## config.mk

```make
export PLATFORM = asap7
export DESIGN_NAME = pipe_ctrl_flat
export DESIGN_NICKNAME = d
export VERILOG_FILES = /design/src/rtl/pipe_ctrl_if.sv /design/src/rtl/pipe_ctrl.sv /design/src/flat_wrapper.sv
export SDC_FILE = /design/constraint.sdc
export NUM_CORES = 1
export LEC_CHECK = 0
export ABC_CLOCK_PERIOD_IN_PS = 910
export BUFFER_PORTS_ARGS = -buffer_cell BUFx2_ASAP7_75t_R
export CAP_MARGIN = 20
export CORE_MARGIN = 2
export CORE_UTILIZATION = 25
export CORNER = WC
export DETAILED_ROUTE_END_ITERATION = 7
export PLACE_DENSITY_LB_ADDON = 0.3
export SYNTH_ARGS = -nofsm -noshare
export SYNTH_HDL_FRONTEND = slang
export SYNTH_SLANG_ARGS = --single-unit
export TNS_END_PERCENT = 100
```

## constraint.sdc

```tcl
# times in ps, capacitances in fF
create_clock -name clk -period 910 [get_ports clk]
set_input_delay 45.5 -clock clk [delete_from_list [all_inputs] [get_ports clk]]
set_output_delay 45.5 -clock clk [all_outputs]
set_load 10 [all_outputs]
```

## src/rtl/pipe_ctrl_if.sv

```systemverilog
// Request/response bundle between pipeline stages and the stall/flush scheduler.
// Stages drive requests (master); pipe_ctrl drives stall/flush controls (slave).
interface pipe_ctrl_if #(
  parameter int CNT_W = 32
);
  logic             id_stall_req;
  logic             ex_busy_req;
  logic             ex_done;
  logic             mem_stall_req;
  logic             flush_req;
  logic [31:0]      flush_pc;
  logic [5:0]       stall;
  logic             flush;
  logic [31:0]      new_pc;
  logic             ex_abort;
  logic             timeout_err;
  logic [CNT_W-1:0] stall_cnt;

  modport master (
    output id_stall_req, ex_busy_req, ex_done, mem_stall_req, flush_req, flush_pc,
    input  stall, flush, new_pc, ex_abort, timeout_err, stall_cnt
  );

  modport slave (
    input  id_stall_req, ex_busy_req, ex_done, mem_stall_req, flush_req, flush_pc,
    output stall, flush, new_pc, ex_abort, timeout_err, stall_cnt
  );
endinterface

```

## src/rtl/pipe_ctrl.sv

```systemverilog
// Pipeline stall/flush scheduler: stall is combinational (same cycle), flush/new_pc/ex_abort registered (1 cycle).
// Waits on EX/MEM are bounded by TIMEOUT_CYCLES, after which a flush is forced and timeout_err sticks.
module pipe_ctrl #(
  parameter int TIMEOUT_CYCLES = 64,
  parameter int CNT_W          = 32
) (
  input  logic       clk,
  input  logic       rst,
  pipe_ctrl_if.slave bus
);

  localparam int WCW = $clog2(TIMEOUT_CYCLES + 1);
  localparam logic [5:0] ST_MEM  = 6'b011111;
  localparam logic [5:0] ST_EX   = 6'b001111;
  localparam logic [5:0] ST_ID   = 6'b000111;
  localparam logic [5:0] ST_NONE = 6'b000000;

  typedef enum logic [1:0] {RUN, EX_WAIT, MEM_WAIT, FLUSH} state_t;

  state_t           r_state, w_nxt;
  logic [WCW-1:0]   r_wcnt, w_wcnt_nxt;
  logic [31:0]      r_pc;
  logic             r_flush, r_abort, r_tmo;
  logic [CNT_W-1:0] r_cnt;
  logic [5:0]       w_stall, w_stall_out;
  logic             w_latch, w_abort, w_tmo, w_tmo_hit;

  assign w_tmo_hit = (r_wcnt == WCW'(TIMEOUT_CYCLES));

  always_comb begin
    w_nxt      = r_state;
    w_wcnt_nxt = r_wcnt;
    w_stall    = ST_NONE;
    w_latch    = 1'b0;
    w_abort    = 1'b0;
    w_tmo      = 1'b0;
    unique case (r_state)
      RUN: begin
        if (bus.flush_req) begin
          w_nxt   = FLUSH;
          w_latch = 1'b1;
        end else if (bus.mem_stall_req) begin
          w_stall    = ST_MEM;
          w_nxt      = MEM_WAIT;
          w_wcnt_nxt = WCW'(1);
        end else if (bus.ex_busy_req) begin
          w_stall = ST_EX;
          if (!bus.ex_done) begin
            w_nxt      = EX_WAIT;
            w_wcnt_nxt = WCW'(1);
          end
        end else if (bus.id_stall_req) begin
          w_stall = ST_ID;
        end
      end
      EX_WAIT: begin
        w_wcnt_nxt = r_wcnt + WCW'(1);
        if (bus.flush_req) begin
          w_nxt   = FLUSH;
          w_latch = 1'b1;
          w_abort = 1'b1;
        end else if (bus.ex_done) begin
          // A MEM stall arriving with ex_done still has to be honoured.
          if (bus.mem_stall_req) begin
            w_stall    = ST_MEM;
            w_nxt      = MEM_WAIT;
            w_wcnt_nxt = WCW'(1);
          end else begin
            w_nxt = RUN;
          end
        end else if (w_tmo_hit) begin
          w_nxt   = FLUSH;
          w_abort = 1'b1;
          w_tmo   = 1'b1;
        end else begin
          w_stall = bus.mem_stall_req ? ST_MEM : ST_EX;
        end
      end
      MEM_WAIT: begin
        w_wcnt_nxt = r_wcnt + WCW'(1);
        if (!bus.mem_stall_req) begin
          w_nxt = RUN;
        end else if (w_tmo_hit) begin
          w_nxt = FLUSH;
          w_tmo = 1'b1;
        end else begin
          w_stall = ST_MEM;
        end
      end
      FLUSH: begin
        w_nxt = RUN;
      end
      default: begin
        w_nxt = RUN;
      end
    endcase
  end

  // Reset gates stall directly so it drops without waiting for a clock.
  assign w_stall_out = rst ? w_stall : ST_NONE;

  always_ff @(posedge clk or negedge rst) begin
    if (!rst) begin
      r_state <= RUN;
      r_wcnt  <= '0;
      r_pc    <= '0;
      r_flush <= 1'b0;
      r_abort <= 1'b0;
      r_tmo   <= 1'b0;
      r_cnt   <= '0;
    end else begin
      r_state <= w_nxt;
      r_wcnt  <= w_wcnt_nxt;
      r_flush <= (w_nxt == FLUSH);
      r_abort <= w_abort;
      r_tmo   <= r_tmo | w_tmo;
      if (w_latch) r_pc <= bus.flush_pc;
      if (w_stall_out[0] && (r_cnt != '1)) r_cnt <= r_cnt + CNT_W'(1);
    end
  end

  assign bus.stall       = w_stall_out;
  assign bus.flush       = r_flush;
  assign bus.new_pc      = r_pc;
  assign bus.ex_abort    = r_abort;
  assign bus.timeout_err = r_tmo;
  assign bus.stall_cnt   = r_cnt;

endmodule

```

## src/flat_wrapper.sv

```systemverilog
// flat-port wrapper written by rule: the top's interface ports become plain ports
module pipe_ctrl_flat 
#(
  parameter int TIMEOUT_CYCLES = 64,
  parameter int CNT_W          = 32
)
  (clk, rst, bus_id_stall_req, bus_ex_busy_req, bus_ex_done, bus_mem_stall_req, bus_flush_req, bus_flush_pc, bus_stall, bus_flush, bus_new_pc, bus_ex_abort, bus_timeout_err, bus_stall_cnt);
  pipe_ctrl_if #(.CNT_W(CNT_W)) bus_i ();
  input  logic clk;
  input  logic rst;
  input wire logic [$bits(bus_i.id_stall_req)-1:0] bus_id_stall_req;
  input wire logic [$bits(bus_i.ex_busy_req)-1:0] bus_ex_busy_req;
  input wire logic [$bits(bus_i.ex_done)-1:0] bus_ex_done;
  input wire logic [$bits(bus_i.mem_stall_req)-1:0] bus_mem_stall_req;
  input wire logic [$bits(bus_i.flush_req)-1:0] bus_flush_req;
  input wire logic [$bits(bus_i.flush_pc)-1:0] bus_flush_pc;
  output wire logic [$bits(bus_i.stall)-1:0] bus_stall;
  output wire logic [$bits(bus_i.flush)-1:0] bus_flush;
  output wire logic [$bits(bus_i.new_pc)-1:0] bus_new_pc;
  output wire logic [$bits(bus_i.ex_abort)-1:0] bus_ex_abort;
  output wire logic [$bits(bus_i.timeout_err)-1:0] bus_timeout_err;
  output wire logic [$bits(bus_i.stall_cnt)-1:0] bus_stall_cnt;
  assign bus_i.id_stall_req = bus_id_stall_req;
  assign bus_i.ex_busy_req = bus_ex_busy_req;
  assign bus_i.ex_done = bus_ex_done;
  assign bus_i.mem_stall_req = bus_mem_stall_req;
  assign bus_i.flush_req = bus_flush_req;
  assign bus_i.flush_pc = bus_flush_pc;
  assign bus_stall = bus_i.stall;
  assign bus_flush = bus_i.flush;
  assign bus_new_pc = bus_i.new_pc;
  assign bus_ex_abort = bus_i.ex_abort;
  assign bus_timeout_err = bus_i.timeout_err;
  assign bus_stall_cnt = bus_i.stall_cnt;
  pipe_ctrl #(.TIMEOUT_CYCLES(TIMEOUT_CYCLES), .CNT_W(CNT_W)) u_core (.clk(clk), .rst(rst), .bus(bus_i));
endmodule
```

======== Yosys cells after proc, flatten, opt, wreduce, memory -nomap -nowiden ========
Index checks and enable logic that the tools add are counted.
word-level totals
  bits in registers ....................... 76
  word-level logic and storage cells ...... 64
cells by class
  add/subtract/negate cells ............... 2
  eq/ne operators ......................... 9
  mux-type cells .......................... 40
  bitwise operators ....................... 1
  reductions and logical operators ........ 5
operators with widths
  cell                                                  number
  two-way mux 7 bit                                     7
  two-way mux 6 bit                                     8
  adder 32 x 1 -> 32 bit (second input constant)        1
  inequality test 32 bit (second input constant)        1
  case mux 7 bit (3 select lines)                       1
  two-way mux 2 bit                                     9
  case mux 6 bit (3 select lines)                       1
  two-way mux 5 bit                                     3
  two-way mux 1 bit                                     8
  case mux 2 bit (4 select lines)                       1
  adder 7 x 1 -> 7 bit (second input constant)          1
  equality test 7 bit (second input constant)           1
  equality test 2 bit (second input constant)           3
  inequality test 3 bit (second input constant)         2
  AND reduction 4 bit                                   1
  two-way mux 3 bit                                     1
  nonzero test 3 bit                                    1
  equality test 2 x 1 -> 1 bit (second input constant)  1
  logical NOT 2 bit                                     1
  inequality test 2 bit (second input constant)         1
  case mux 1 bit (2 select lines)                       1
  OR reduction 2 bit                                    1
  logical AND 1 bit                                     1
  bitwise OR 1 bit                                      1

======== Longest topological paths before layout ========
Gate-level depths: netlist of run 1.
  depth in word-level cells ............... 7
  gate-level depth with buffers ........... 9

======== Worst setup path before layout of run 1 ========
OpenSTA, ideal clock, no wires.
  path type ............................... register -> register
  from .................................... register u_core.r_wcnt[0]
  to ...................................... register u_core.r_cnt[29] (netlist: u_core.bus.stall_cnt[29])
  library setup time ...................... 35.4 ps
  arrival time ............................ 553.7 ps
  required time ........................... 874.6 ps
  path slack .............................. 320.9 ps
  stages on the path, launching flop included .. 10
  path buffers ............................ 1
  cells stage by stage .................... DFFASRHQNx1 -> BUFx2 -> AND4x1 -> AND5x1 -> AOI211x1 -> OAI21x1 -> INVx1 -> NAND2x1 -> OR3x1 -> XNOR2x2
between the ends
  word-level cells in the longest chain between the ends .. 7
ends and longest elaborated chain
  element                              RTL line            RTL
  from (decl)                          pipe_ctrl.sv:21     logic [WCW-1:0] r_wcnt, w_wcnt_nxt;
  from (signal assigned)               pipe_ctrl.sv:113    r_wcnt <= w_wcnt_nxt;
  equality test 7 bit (*)              pipe_ctrl.sv:28     assign w_tmo_hit = (r_wcnt == WCW'(TIMEOUT_CYCLES));
  two-way mux 6 bit                    pipe_ctrl.sv:71     end else if (w_tmo_hit) begin
  two-way mux 6 bit                    pipe_ctrl.sv:62     end else if (bus.ex_done) begin
  two-way mux 6 bit                    pipe_ctrl.sv:58     if (bus.flush_req) begin
  case mux 6 bit (3 select lines) (*)  pipe_ctrl.sv:37     unique case (r_state)
  two-way mux 6 bit (*)                pipe_ctrl.sv:100    assign w_stall_out = rst ? w_stall : ST_NONE;
  net bus_stall[0]                     flat_wrapper.sv:17  output wire logic [$bits(bus_i.stall)-1:0] bus_stall;
  logical AND 1 bit (*)                pipe_ctrl.sv:118    if (w_stall_out[0] && (r_cnt != '1)) r_cnt <= r_cnt + CNT_W'(1);
  to (signal assigned)                 pipe_ctrl.sv:118
  to (decl)                            pipe_ctrl.sv:24     logic [CNT_W-1:0] r_cnt;
The timed path passes the listed nets; every way through them passes the cells marked *.
A chain may end at the register's enable or synchronous reset.

======== Final worst setup path of run 1 ========
  from .................................... register u_core.r_wcnt[0]
  to ...................................... output bus_stall[1]
between the ends
  word-level cells in the longest chain between the ends .. 6
ends and longest elaborated chain
  element                              RTL line
  equality test 7 bit (*)              pipe_ctrl.sv:28
  two-way mux 6 bit                    pipe_ctrl.sv:71
  two-way mux 6 bit                    pipe_ctrl.sv:62
  two-way mux 6 bit                    pipe_ctrl.sv:58
  case mux 6 bit (3 select lines) (*)  pipe_ctrl.sv:37
  two-way mux 6 bit (*)                pipe_ctrl.sv:100
  to (decl)                            flat_wrapper.sv:17
Every way passes the cells marked *; elsewhere a longest branch is shown, timed or not.

==> summary.txt, run 1 <==
Final layout
  – Area growth syn-to-layout: 32.00%
  – Fillers: ~1.0k
  – Share of cells above drive strength 1: 0.3482
  – Inserted Diodes: 0
  – Fin nets: 640
  – Final Cell Area: 73.25 µm²
  – Post-Layout Cell Count: 714

Floorplan
  – DIE HEIGHT: 18.90 µm
  – Initial Util: 0.2572
  – Placeable Area: roughly 220 µm²
  – Die W: ~19 µm
  – Ports: between 100 and 150
  – Std cell rows: 54
  – Die area: 357.1 µm²

Pwr
  – Leakage power total: approximately 0.66 µW
  – PD cells: 3876 mW/mm²
  – Overall power: around 280 µW
  – VDD IR-drop max: 655.8 µV

Clocking
  – Root Driver: BUFx4
  – H-tree depth: 3
  – Worst skew pair latency: 95 ps
  – Clock transition at path regs: 40 ps
  – Post_cts resized: 0
  – CTS tree: built
  – Max clock buf depth: 2
  – Num CTS Buffers: 9
  – Sink Count: between 70 and 80

Worst setup path
  – CP max FO: 8
  – Setup slack, reg-to-reg: between 200 and 300 ps
  – Reg2reg path depth: 7
  – Req. time, crit path: 865 ps
  – WP data arrival: 594 ps
  – FF-to-FF End: u_core.bus.stall_cnt[21]
  – Kind of critical path: register to output pin
  – Reg2reg start: u_core.bus.stall_cnt[22]
  – Crit path launch type: register
  – Setup crit end kind: output pin

Placed design
  – Placed Cells: 662
  – DP HPWL: 1021 µm
  – Placement Setup Slack: 298.4 ps
  – Post-DP Area: 68.77 µm²
  – Buffers on Ports: 110
  – Final Wtd Congestion: approximately 0.53

Synth
  – Adder-cell share of the synthesized area: 0
  – Most used flip-flop cell after synthesis: DFFASRHQNx1
  – Largest cells by area after synthesis: DFFASRHQNx1 (52%), AO21x1 (7.6%), XNOR2x2 (6.6%), INVx1 (6.0%), AND3x1 (5.4%)
  – Syn Inst Count: 385
  – Avg Cell Area, Syn: approximately 0.14 µm²
  – Unique masters post-synth: 27
  – Post-synth top area share: 0.5192
  – Seq/Total Area, Yosys: 0.5192
  – Area leader, netlist: DFFASRHQNx1
  – Mapped cell area: 55.49 µm²
  – Ys async rst share: 1.000
  – Synthesized flop and latch total: 76
  – Simple-Gate Fraction of Synth Area: 0.1826
  – Synth cell count leaders: DFFASRHQNx1 (76), INVx1 (76), AO21x1 (48), AND3x1 (34), OR3x1 (25)
  – Xor/xnor share of the synthesized area: 0.07278
  – Compound-Gate Fraction of Synth Area: 0.1364
  – Main combinational cell family by area after synthesis: simple AND/OR/NAND/NOR gates
  – Synthesis warning total: 1

GRT
  – Number of global-route vias before repair: 3935
  – Total gr overflow: 0
  – Gr usage total: 0.04566
  – Pin count of the biggest net entering global routing: 51
  – First-pass GRT wire length: 2110 µm

Status
  – Status: completed

Worst hold path
  – Min-Delay Path Class: primary input to register
  – Hold Path Origin: bus_flush_pc[29]
  – WHS Endpoint: u_core.bus.new_pc[29]
  – Worst hold stages: 4

Routing
  – DRT Pass-1 Iters: 4
  – DR vias/cell: 5.961
  – Drc violations: 0
  – Routed WL: 1362 µm
  – ANT nets after route: 0
  – Via count: 4256
  – M4 wire length: 95 µm
  – Wire per inst: about 1.9 µm
  – WL M2: 547 µm
  – M3 Routed Length: 645 µm
  – Initial DRC count: 77

Timing
  – Min Tclk post-route: about 640 ps
  – Final setup vio count: 0
  – FMAX: 1565 MHz
  – Final hold violations: 0
  – RSZ-0062 raised after global routing: no
  – Final setup TNS: 0 ps
  – Final worst path period share: 0.7023
  – Final WS setup: 270.9 ps
  – Final-report max-slew violation count: 0
  – Slew margin rel.: 0.4284
  – Setup Skew: 7.450 ps
  – Worst-Margin Slew: 182.9 ps

Job
  – Max-Cap Viols: 0
==> flip-flops by register name, indices dropped and copies added (netlist names) <==
name and flops:
u_core.bus.new_pc 32, u_core.bus.stall_cnt 32, u_core.r_wcnt 7, u_core.r_state 2, u_core.bus.ex_abort 1, u_core.bus.flush 1
u_core.bus.timeout_err 1
==> where the power goes <==
group	total (µW)	switching (µW)	internal, µW
combinational	129	87.5	40.5
clock	54.6	28.8	25.7
sequential	101	13.3	87.4
==> worst max path at each step <==
stage,from,slack (ps),cells after the start,end
after detailed placement,u_core.bus.stall_cnt[22],298,7,u_core.bus.stall_cnt[23]
after CTS,u_core.r_wcnt[0],263,6,bus_stall[1]
after global routing,u_core.r_wcnt[0],236,6,bus_stall[1]
final,u_core.r_wcnt[0],271,6,bus_stall[1]
after global placement,u_core.bus.stall_cnt[22],305,7,u_core.bus.stall_cnt[23]
after floorplan,u_core.r_wcnt[0],321,9,u_core.bus.stall_cnt[29]
==> through the flow <==
| step | util | hold WS (ps) |
|---|---|---|
| CTS | 0.3396 | 15.68 |
| global route | 0.3396 | 12.19 |
| global placement | 0.3188 | 77.62 |
| detailed placement | 0.3188 | 79.31 |
| floorplan | - | 17.25 |
| finish | 0.3396 | 19.49 |
==> metal layers <==
metal,vias to the layer above,global-route usage,share of wire
M1,1609,-,-
M2,2323,0.1009,0.40
M3,239,0.08697,0.47
M4,85,0.01798,0.070
M5,0,0.01803,0.054
M6,0,0,0
M7,-,0,0
==> layout make-up <==
| type | count | area [µm²] | area share |
|---|---|---|---|
| clock inverters | 4 | 0.3499 | 0.004777 |
| multi-input cells | 211 | 21.74 | 0.2968 |
| tie cells | 77 | 3.368 | 0.04598 |
| clock buffers | 12 | 1.502 | 0.02050 |
| repair buffers | 150 | 11.01 | 0.1503 |
| flip-flops and latches | 76 | 28.81 | 0.3933 |
| inverters | 76 | 3.324 | 0.04538 |
| well taps | 108 | 3.149 | 0.04299 |
==> critical path: stages (launching register included) <==
cell,delay (ps)
DFFASRHQNx1,134
AND4x1,64
AND5x1,84
AOI211x1,35
OAI21x1,55
INVx1,54
BUFx2,70
==> cell usage in the layout (no fill, tap or decap) <==
| master | synthesis | final |
|---|---|---|
| AO21x1 | 48 | 48 |
| OA211x2 | 1 | 1 |
| AND2x2 | 4 | 4 |
| OA21x2 | 8 | 8 |
| OR3x1 | 25 | 25 |
| BUFx4 | 0 | 9 |
| AOI21x1 | 2 | 2 |
| TIELOx1 | 1 | 1 |
| BUFx8 | 0 | 1 |
| BUFx2 | 19 | 147 |
| AND5x1 | 3 | 3 |
| DFFASRHQNx1 | 76 | 76 |
| INVx1 | 76 | 76 |
| NAND2x1 | 4 | 4 |
| AO22x1 | 1 | 1 |
| XNOR2x1 | 2 | 2 |
| AND3x1 | 34 | 34 |
| NOR3x1 | 2 | 2 |
| BUFx3 | 0 | 2 |
| INVx4 | 0 | 4 |
| OR2x2 | 9 | 9 |
| AO221x1 | 1 | 1 |
| OAI21x1 | 15 | 15 |
| OR4x1 | 11 | 11 |
| OR5x1 | 5 | 5 |
| NOR2x1 | 8 | 8 |
| XNOR2x2 | 23 | 23 |
| AOI211x1 | 1 | 1 |
| BUFx5 | 0 | 1 |
| TIEHIx1 | 1 | 76 |
| AND4x1 | 4 | 4 |
| BUFx10 | 0 | 2 |
==> kinds of logic (layout without fill, tap and decap cells) <==
kind of cell,after synthesis,in the layout
AND/OR/NAND/NOR,109,109
buffers and inverters,96,242
AO/OA/AOI/OAI,77,77
flip-flops,76,76
XOR/XNOR,25,25
other,2,77
==> timing repair <==
item / CTS / global route
setup buffers: 0 / 0
endpoints found under the hold margin: 60 / 0
hold buffers: 36 / 0
(Power assumes the default switching activity.)
==> run 2: changes to the inputs <==
--- a/config.mk
+++ b/config.mk
@@ -5,7 +5,8 @@
 export SDC_FILE = /design/constraint.sdc
 export NUM_CORES = 1
 export LEC_CHECK = 0
-export ABC_CLOCK_PERIOD_IN_PS = 910
+export ABC_AREA = 1
+export ABC_CLOCK_PERIOD_IN_PS = 630
 export BUFFER_PORTS_ARGS = -buffer_cell BUFx2_ASAP7_75t_R
 export CAP_MARGIN = 20
 export CORE_MARGIN = 2
==> constraint.sdc (replaced) <==
# times in ps, capacitances in fF
create_clock -name clk -period 630 [get_ports clk]
set_input_delay 31.5 -clock clk [delete_from_list [all_inputs] [get_ports clk]]
set_output_delay 31.5 -clock clk [all_outputs]
set_load 10 [all_outputs]
==> summary.txt, run 2 <==
Status
  – Status: completed

Worst setup path
  – Req. time, crit path: 599 ps (-266 ps)
  – CP max FO: 34 (+26)
  – Crit path launch type: register
  – Setup crit end kind: output pin
  – Kind of critical path: register to output pin
  – WP data arrival: 513 ps (-80 ps)

Synth
  – Post-synth top area share: 0.4232 (-0.09596)
  – Xor/xnor share of the synthesized area: 0.07539 (+0.002611)
  – Ys async rst share: 1.000 (unchanged)
  – Unique masters post-synth: 31 (+15%)
  – Largest cells by area after synthesis: DFFASRHQNx1 (42%), NAND2x2 (7.1%), XOR2x2 (7.1%), OAI21x1 (6.2%), AND3x1 (6.0%)
  – Main combinational cell family by area after synthesis: simple AND/OR/NAND/NOR gates
  – Area leader, netlist: DFFASRHQNx1
  – Simple-Gate Fraction of Synth Area: 0.2604 (+0.07783)
  – Compound-Gate Fraction of Synth Area: 0.1390 (+0.002638)
  – Synthesis warning total: 1 (unchanged)
  – Mapped cell area: 68.07 µm² (+23%)
  – Avg Cell Area, Syn: 0.1392 µm² (-3.4%)
  – Synth cell count leaders: INVx1 (92), DFFASRHQNx1 (76), AND3x1 (47), AO21x1 (41), OAI21x1 (36)
  – Syn Inst Count: 489 (+27%)
  – Synthesized flop and latch total: 76 (unchanged)
  – Most used flip-flop cell after synthesis: DFFASRHQNx1
  – Adder-cell share of the synthesized area: 0 (unchanged)
  – Seq/Total Area, Yosys: 0.4232 (-0.09596)
  – Most frequent cell after synthesis: INVx1

Final layout
  – Fillers: 1287 (+23%)
  – Share of cells above drive strength 1: 0.3821 (+0.03388)
  – Final design utilization: 0.3249 (-0.01466)
  – Inserted Diodes: 0 (unchanged)
  – Fin nets: 760 (+19%)
  – Area growth syn-to-layout: 26.92%
  – Most common cell after layout, fill and taps aside: BUFx2
  – Most frequent cells in the layout: BUFx2 (164), INVx1 (92), DFFASRHQNx1 (76), TIEHIx1 (76), AND3x1 (47)

GRT
  – Gr usage total: 0.04471 (-0.0009469)
  – Number of global-route vias before repair: 4420 (+12%)
  – Pin count of the biggest net entering global routing: 77 (+51%)
  – First-pass GRT wire length: 2374 µm (+13%)
  – Total gr overflow: 0 (unchanged)

Timing
  – Min Tclk post-route: between 500 and 600 ps
  – Final setup vio count: 0 (unchanged)
  – Final-report max-slew violation count: 0 (unchanged)
  – Worst-Margin Slew: 191.2 ps (+8.238 ps)
  – RSZ-0062 raised after global routing: no
  – Final worst path period share: 0.8645
  – Final setup TNS: 0 ps (unchanged)
  – Setup Skew: 8.189 ps (+0.7399 ps)
  – WHS: 7.561 ps (-11.93 ps)
  – Slew margin rel.: 0.4027 (-0.02574)
  – FMAX: about 1800 MHz
  – Final hold violations: 0 (unchanged)

Routing
  – ANT nets after route: 0 (unchanged)
  – Via count: 4759 (+12%)
  – Routed WL: 1557 µm (+14%)
  – DR vias/cell: 5.632 (-5.5%)
  – DRT Pass-1 Iters: 3 (-1)
  – Drc violations: 0 (unchanged)
  – Initial DRC count: 41 (-47%)
  – Wire per inst: 1.843 µm (-3.4%)

Clocking
  – Post_cts resized: 0 (unchanged)
  – H-tree depth: 3 (unchanged)
  – Max clock buf depth: 2 (unchanged)
  – Sink Count: 76 (unchanged)
  – Clock transition at path regs: 39 ps (about the same)
  – Num CTS Buffers: 9 (unchanged)
  – Post-CTS Setup Bufs: 0 (unchanged)
  – Root Driver: BUFx4
  – CTS tree: built
  – Worst skew pair latency: 95 ps (about the same)

Floorplan
  – Placeable Area: 265.9 µm² (+23%)
  – Die area: 420.3 µm² (+18%)
  – Ports: 112 (unchanged)
  – Die W: 20.50 µm (+8.5%)
  – Initial Util: 0.2560 (-0.001253)
  – DIE HEIGHT: 20.50 µm (+8.5%)
  – Std cell rows: 60 (+11%)

Job
  – Max-Cap Viols: 0 (unchanged)

Worst hold path
  – Min-Delay Path Class: primary input to register

Pwr
  – VDD IR-drop max: 2111 µV (+220%)
  – Overall power: 532.3 µW (+87%)
  – PD cells: 6161 mW/mm² (+59%)
  – Leakage power total: 0.8976 µW (+36%)

Placed design
  – Buffers on Ports: 110 (unchanged)
  – DP HPWL: 1180 µm (+16%)
  – Final Wtd Congestion: 0.5434 (+2.8%)
==> run 2: cell count changes after synthesis, sizes merged, moves of 21 or more <==
cell / previous run / this run
INV: 76 / 97
NAND2: 4 / 59
NOR2: 8 / 40
OAI21: 15 / 36
OR3: 25 / 2
XNOR2: 25 / 2
XOR2: 0 / 30
==> run 2: layout make-up <==
class / count / area, µm² / area share
inverters: 97 / 4.359 / 0.05046
clock buffers: 10 / 1.123 / 0.01299
tie cells: 77 / 3.368 / 0.03898
repair buffers: 168 / 12.48 / 0.1444
flip-flops and latches: 76 / 28.81 / 0.3334
clock inverters: 5 / 0.4374 / 0.005062
well taps: 120 / 3.499 / 0.04050
multi-input cells: 292 / 32.32 / 0.3741
==> run 2: stage by stage <==
step	setup WS (ps)	instance area, µm²	instances
5_1_grt	55.94	86.40	845
4_1_cts	74.76	85.96	839
6_report	85.36	86.40	845
3_5_place_dp	110.4	81.20	780
2_1_floorplan	97.85	71.35	564
3_3_place_gp	116.5	81.20	780
==> run 2: what timing repair did <==
action | in CTS | in global routing
endpoints found under the setup margin | 0 | 0
hold endpoints to repair | 100 | 6
hold buffers | 44 | 6
==> run 2: where the power goes <==
group,leakage [µW],internal [µW],switching (µW)
sequential,0.160,136,17.1
combinational,0.711,89.1,219
clock,0.0262,28.6,41.3
total,0.898,254,277
==> run 2: cells by family (layout without fill, tap and decap cells) <==
family / after synthesis / after routing
xor+xnor: 32 / 32
flops: 76 / 76
other cells: 2 / 77
compound gates: 92 / 92
simple gates: 168 / 168
buf+inv: 119 / 280
==> run 2: critical path, cell delays in order, from the launching register on <==
cell,delay [ps]
DFFASRHQNx1,120
BUFx2,116
AND3x1,58
OA21x2,32
OA21x2,32
BUFx2,58
==> run 2: metal layers <==
metal | vias up | share of wire | wire (µm) | track usage
M6 | 0 | 0 | 0 | 0
M4 | 59 | 0.12 | 190 | 0.03098
M3 | 209 | 0.43 | 675 | 0.08177
M2 | 2600 | 0.41 | 637 | 0.09817
M1 | 1891 | - | - | -
M7 | - | 0 | 0 | 0
M5 | 0 | 0.034 | 53 | 0.009486
==> run 2: path summary, 6_finish.rpt <==
| path | from | to | slack [ps] | cells after the start |
|---|---|---|---|---|
| hold reg to reg | u_core.bus.stall_cnt[31] | u_core.bus.stall_cnt[31] | 81 | 1 |
| min in group asynchronous | rst | u_core.bus.stall_cnt[21] | 17 | 3 |
| setup reg to reg | u_core.bus.stall_cnt[0] | u_core.bus.stall_cnt[21] | 111 | 9 |
| max in group asynchronous | rst | u_core.bus.new_pc[27] | 554 | 3 |
| setup / recovery | u_core.r_state[1] | bus_stall[4] | 85 | 5 |
| hold / removal | bus_flush_pc[10] | u_core.bus.new_pc[10] | 8 | 4 |
==> run 3: changes to the inputs <==
--- a/config.mk
+++ b/config.mk
@@ -5,11 +5,10 @@
 export SDC_FILE = /design/constraint.sdc
 export NUM_CORES = 1
 export LEC_CHECK = 0
-export ABC_AREA = 1
 export ABC_CLOCK_PERIOD_IN_PS = 630
 export BUFFER_PORTS_ARGS = -buffer_cell BUFx2_ASAP7_75t_R
 export CAP_MARGIN = 20
-export CORE_MARGIN = 2
+export CORE_MARGIN = 1
 export CORE_UTILIZATION = 25
 export CORNER = WC
 export DETAILED_ROUTE_END_ITERATION = 7
==> summary.txt, run 3 (synthesis results as in run 1) <==
Clocking
  – Num CTS Buffers: 9 (unchanged)
  – Sink Count: 76 (unchanged)
  – Max clock buf depth: 2 (unchanged)
  – H-tree depth: 3 (unchanged)
  – Root Driver: BUFx4
  – Worst skew pair latency: 93 ps (-2 ps)
  – CTS tree: built
  – Post_cts resized: 0 (unchanged)
  – Clock transition at path regs: 38 ps (about the same)

Worst setup path
  – CP max FO: 6 (-82%)
  – Levels on crit path: 6 (+1)
  – FF-to-FF End: u_core.bus.stall_cnt[23]
  – Setup slack, reg-to-reg: 37 ps (-74 ps)
  – WP data arrival: 568 ps (+55 ps)
  – Crit path launch type: register
  – Reg2reg start: u_core.bus.stall_cnt[2]
  – Crit path max-delay family: simple AND/OR/NAND/NOR gates
  – Crit path cell chain: AND4x1, AND5x1, AOI211x1, OAI21x1, INVx1, BUFx2
  – Req. time, crit path: 599 ps (about the same)
  – Kind of critical path: register to output pin
  – CP max stage cell: DFFASRHQNx1
  – Setup crit end: bus_stall[2]
  – Reg2reg path depth: 7 (-2)
  – Setup crit end kind: output pin
  – Crit path buf inv count: 2 (unchanged)
  – Crit path from: u_core.r_wcnt[4]
  – Max stage delay on crit path: 116 ps (-4 ps)

Pwr
  – PD cells: 5566 mW/mm² (-9.7%)
  – Overall power: 412.0 µW (-23%)
  – Clock power share: 0.190 (+0.059)
  – Combinational share of power: 0.462 (-0.118)
  – Internal power: 224.1 µW (-12%)
  – Leakage power total: 0.6683 µW (-26%)
  – Net Sw Power: 187.3 µW (-32%)
  – Switching Share: 0.4545 (-0.06662)
  – VDD IR-drop max: 1230 µV (-42%)
  – Sequential share of power: 0.348 (+0.060)

Timing
  – Setup Skew: 7.641 ps (-0.5486 ps)
  – FMAX: 1668 MHz (-9.2%)
  – Final-report max-slew violation count: 0 (unchanged)
  – Worst-Margin Slew: 228.0 ps (+36.86 ps)
  – Final setup vio count: 0 (unchanged)
  – RSZ-0062 raised after global routing: no
  – Min Tclk post-route: 599.5 ps (+54.88 ps)
  – Final hold violations: 0 (unchanged)
  – Slew margin rel.: 0.2875 (-0.1152)
  – Final setup TNS: 0 ps (unchanged)
  – Final worst path period share: 0.9516 (+0.08712)

Final layout
  – Most common cell after layout, fill and taps aside: BUFx2
  – Fin nets: 651 (-14%)
  – Area growth syn-to-layout: 33.40%
  – Fillers: 1065 (-17%)
  – Inserted Diodes: 0 (unchanged)
  – Most frequent cells in the layout: BUFx2 (159), INVx1 (76), DFFASRHQNx1 (76), TIEHIx1 (76), AO21x1 (48)
  – Share of cells above drive strength 1: 0.3598 (-0.02226)

Placed design
  – Final Wtd Congestion: 0.5281 (-2.8%)
  – Buffers on Ports: 110 (unchanged)
  – DP HPWL: 934.7 µm (-21%)

Worst hold path
  – Min-Delay Path Class: primary input to register

Routing
  – Drc violations: 0 (unchanged)
  – Wire per inst: 1.772 µm (-3.8%)
  – DRT Pass-1 Iters: 3 (unchanged)
  – DR vias/cell: 5.815 (+3.3%)
  – Initial DRC count: 102 (+150%)
  – ANT nets after route: 0 (unchanged)
  – Via count: 4216 (-11%)
  – Routed WL: 1285 µm (-17%)

GRT
  – Gr usage total: 0.05561 (+0.01090)
  – Total gr overflow: 0 (unchanged)
  – Pin count of the biggest net entering global routing: 48 (-38%)
  – First-pass GRT wire length: 2052 µm (-14%)
  – Number of global-route vias before repair: 4239 (-4.1%)

Floorplan
  – Initial Util: 0.2563 (+0.0003181)
  – Ports: 112 (unchanged)
  – DIE HEIGHT: 16.90 µm (-18%)
  – Die W: 16.90 µm (-18%)
  – Die area: 285.5 µm² (-32%)
  – Std cell rows: 54 (-10%)
  – Placeable Area: 216.5 µm² (-19%)

Status
  – Status: completed

Job
  – Max-Cap Viols: 0 (unchanged)
-- run 3: changes by cell type in the layout (fill, tap and decap cells not counted), moves of 16 or more --
cell     delta
XNOR2x2    +21
NAND2x2    -33
NOR2x1     -27
NAND2x1    -22
INVx1      -16
XOR2x2     -30
OAI21x1    -21
OR3x1      +23
-- run 3: metrics by stage --
stage                     std cells  area (µm²)  utilization  setup slack, ps  hold WS [ps]
after floorplan                 460       58.77            -            40.86         3.252
after global placement          670       69.33       0.3202            45.48         63.70
after detailed placement        670       69.33       0.3202            37.86         64.89
after CTS                       722       73.80       0.3409            22.95         1.793
after global routing            725       74.02       0.3419           0.6991        0.6057
final                           725       74.02       0.3419            30.48         6.720
-- run 3: cell type report --
class	count	area, µm²	share of cell area
flip-flops and latches	76	28.81	0.3892
multi-input cells	211	21.74	0.2937
repair buffers	161	11.78	0.1591
tie cells	77	3.368	0.04550
inverters	76	3.324	0.04491
well taps	108	3.149	0.04254
clock buffers	12	1.502	0.02029
clock inverters	4	0.3499	0.004727
-- run 3: how the worst min path moves through the flow --
stage	depth (start not counted)	from	slack [ps]	end
3_5_place_dp	1	rst	65	u_core.r_wcnt[3]
3_3_place_gp	1	rst	64	u_core.r_wcnt[3]
4_1_cts	4	bus_flush_pc[26]	2	u_core.bus.new_pc[26]
5_1_grt	4	bus_flush_pc[26]	0.6	u_core.bus.new_pc[26]
2_1_floorplan	0	rst	3	u_core.bus.ex_abort
6_report	4	bus_flush_pc[15]	7	u_core.bus.new_pc[15]
-- run 3: worst min-delay path, cell delays in order --
cell    delay [ps]
BUFx2           23
BUFx2           26
AND3x1          22
AO21x1          26
-- run 3: repair_timing --
action,CTS,global route
setup buffers,0,0
endpoints found under the setup margin,0,0
endpoints found under the hold margin,65,3
hold buffers,36,3
-- run 3: power groups by stage --
stage / logic (µW) / registers (µW) / clock network (µW)
after global placement: 187 / 146 / 0
final: 190 / 143 / 78.4
after global routing: 198 / 145 / 84.2
after floorplan: 151 / 143 / 0
after CTS: 192 / 143 / 80.9
after detailed placement: 188 / 146 / 0
-- run 3: layer usage --
layer | global-route usage | routed length, µm | vias to the layer above
M1 | - | - | 1631
M2 | 0.1234 | 503 | 2292
M3 | 0.1047 | 590 | 216
M4 | 0.02415 | 121 | 77
M5 | 0.02172 | 69 | 0
M6 | 0 | 0 | 0
M7 | 0 | 0 | -
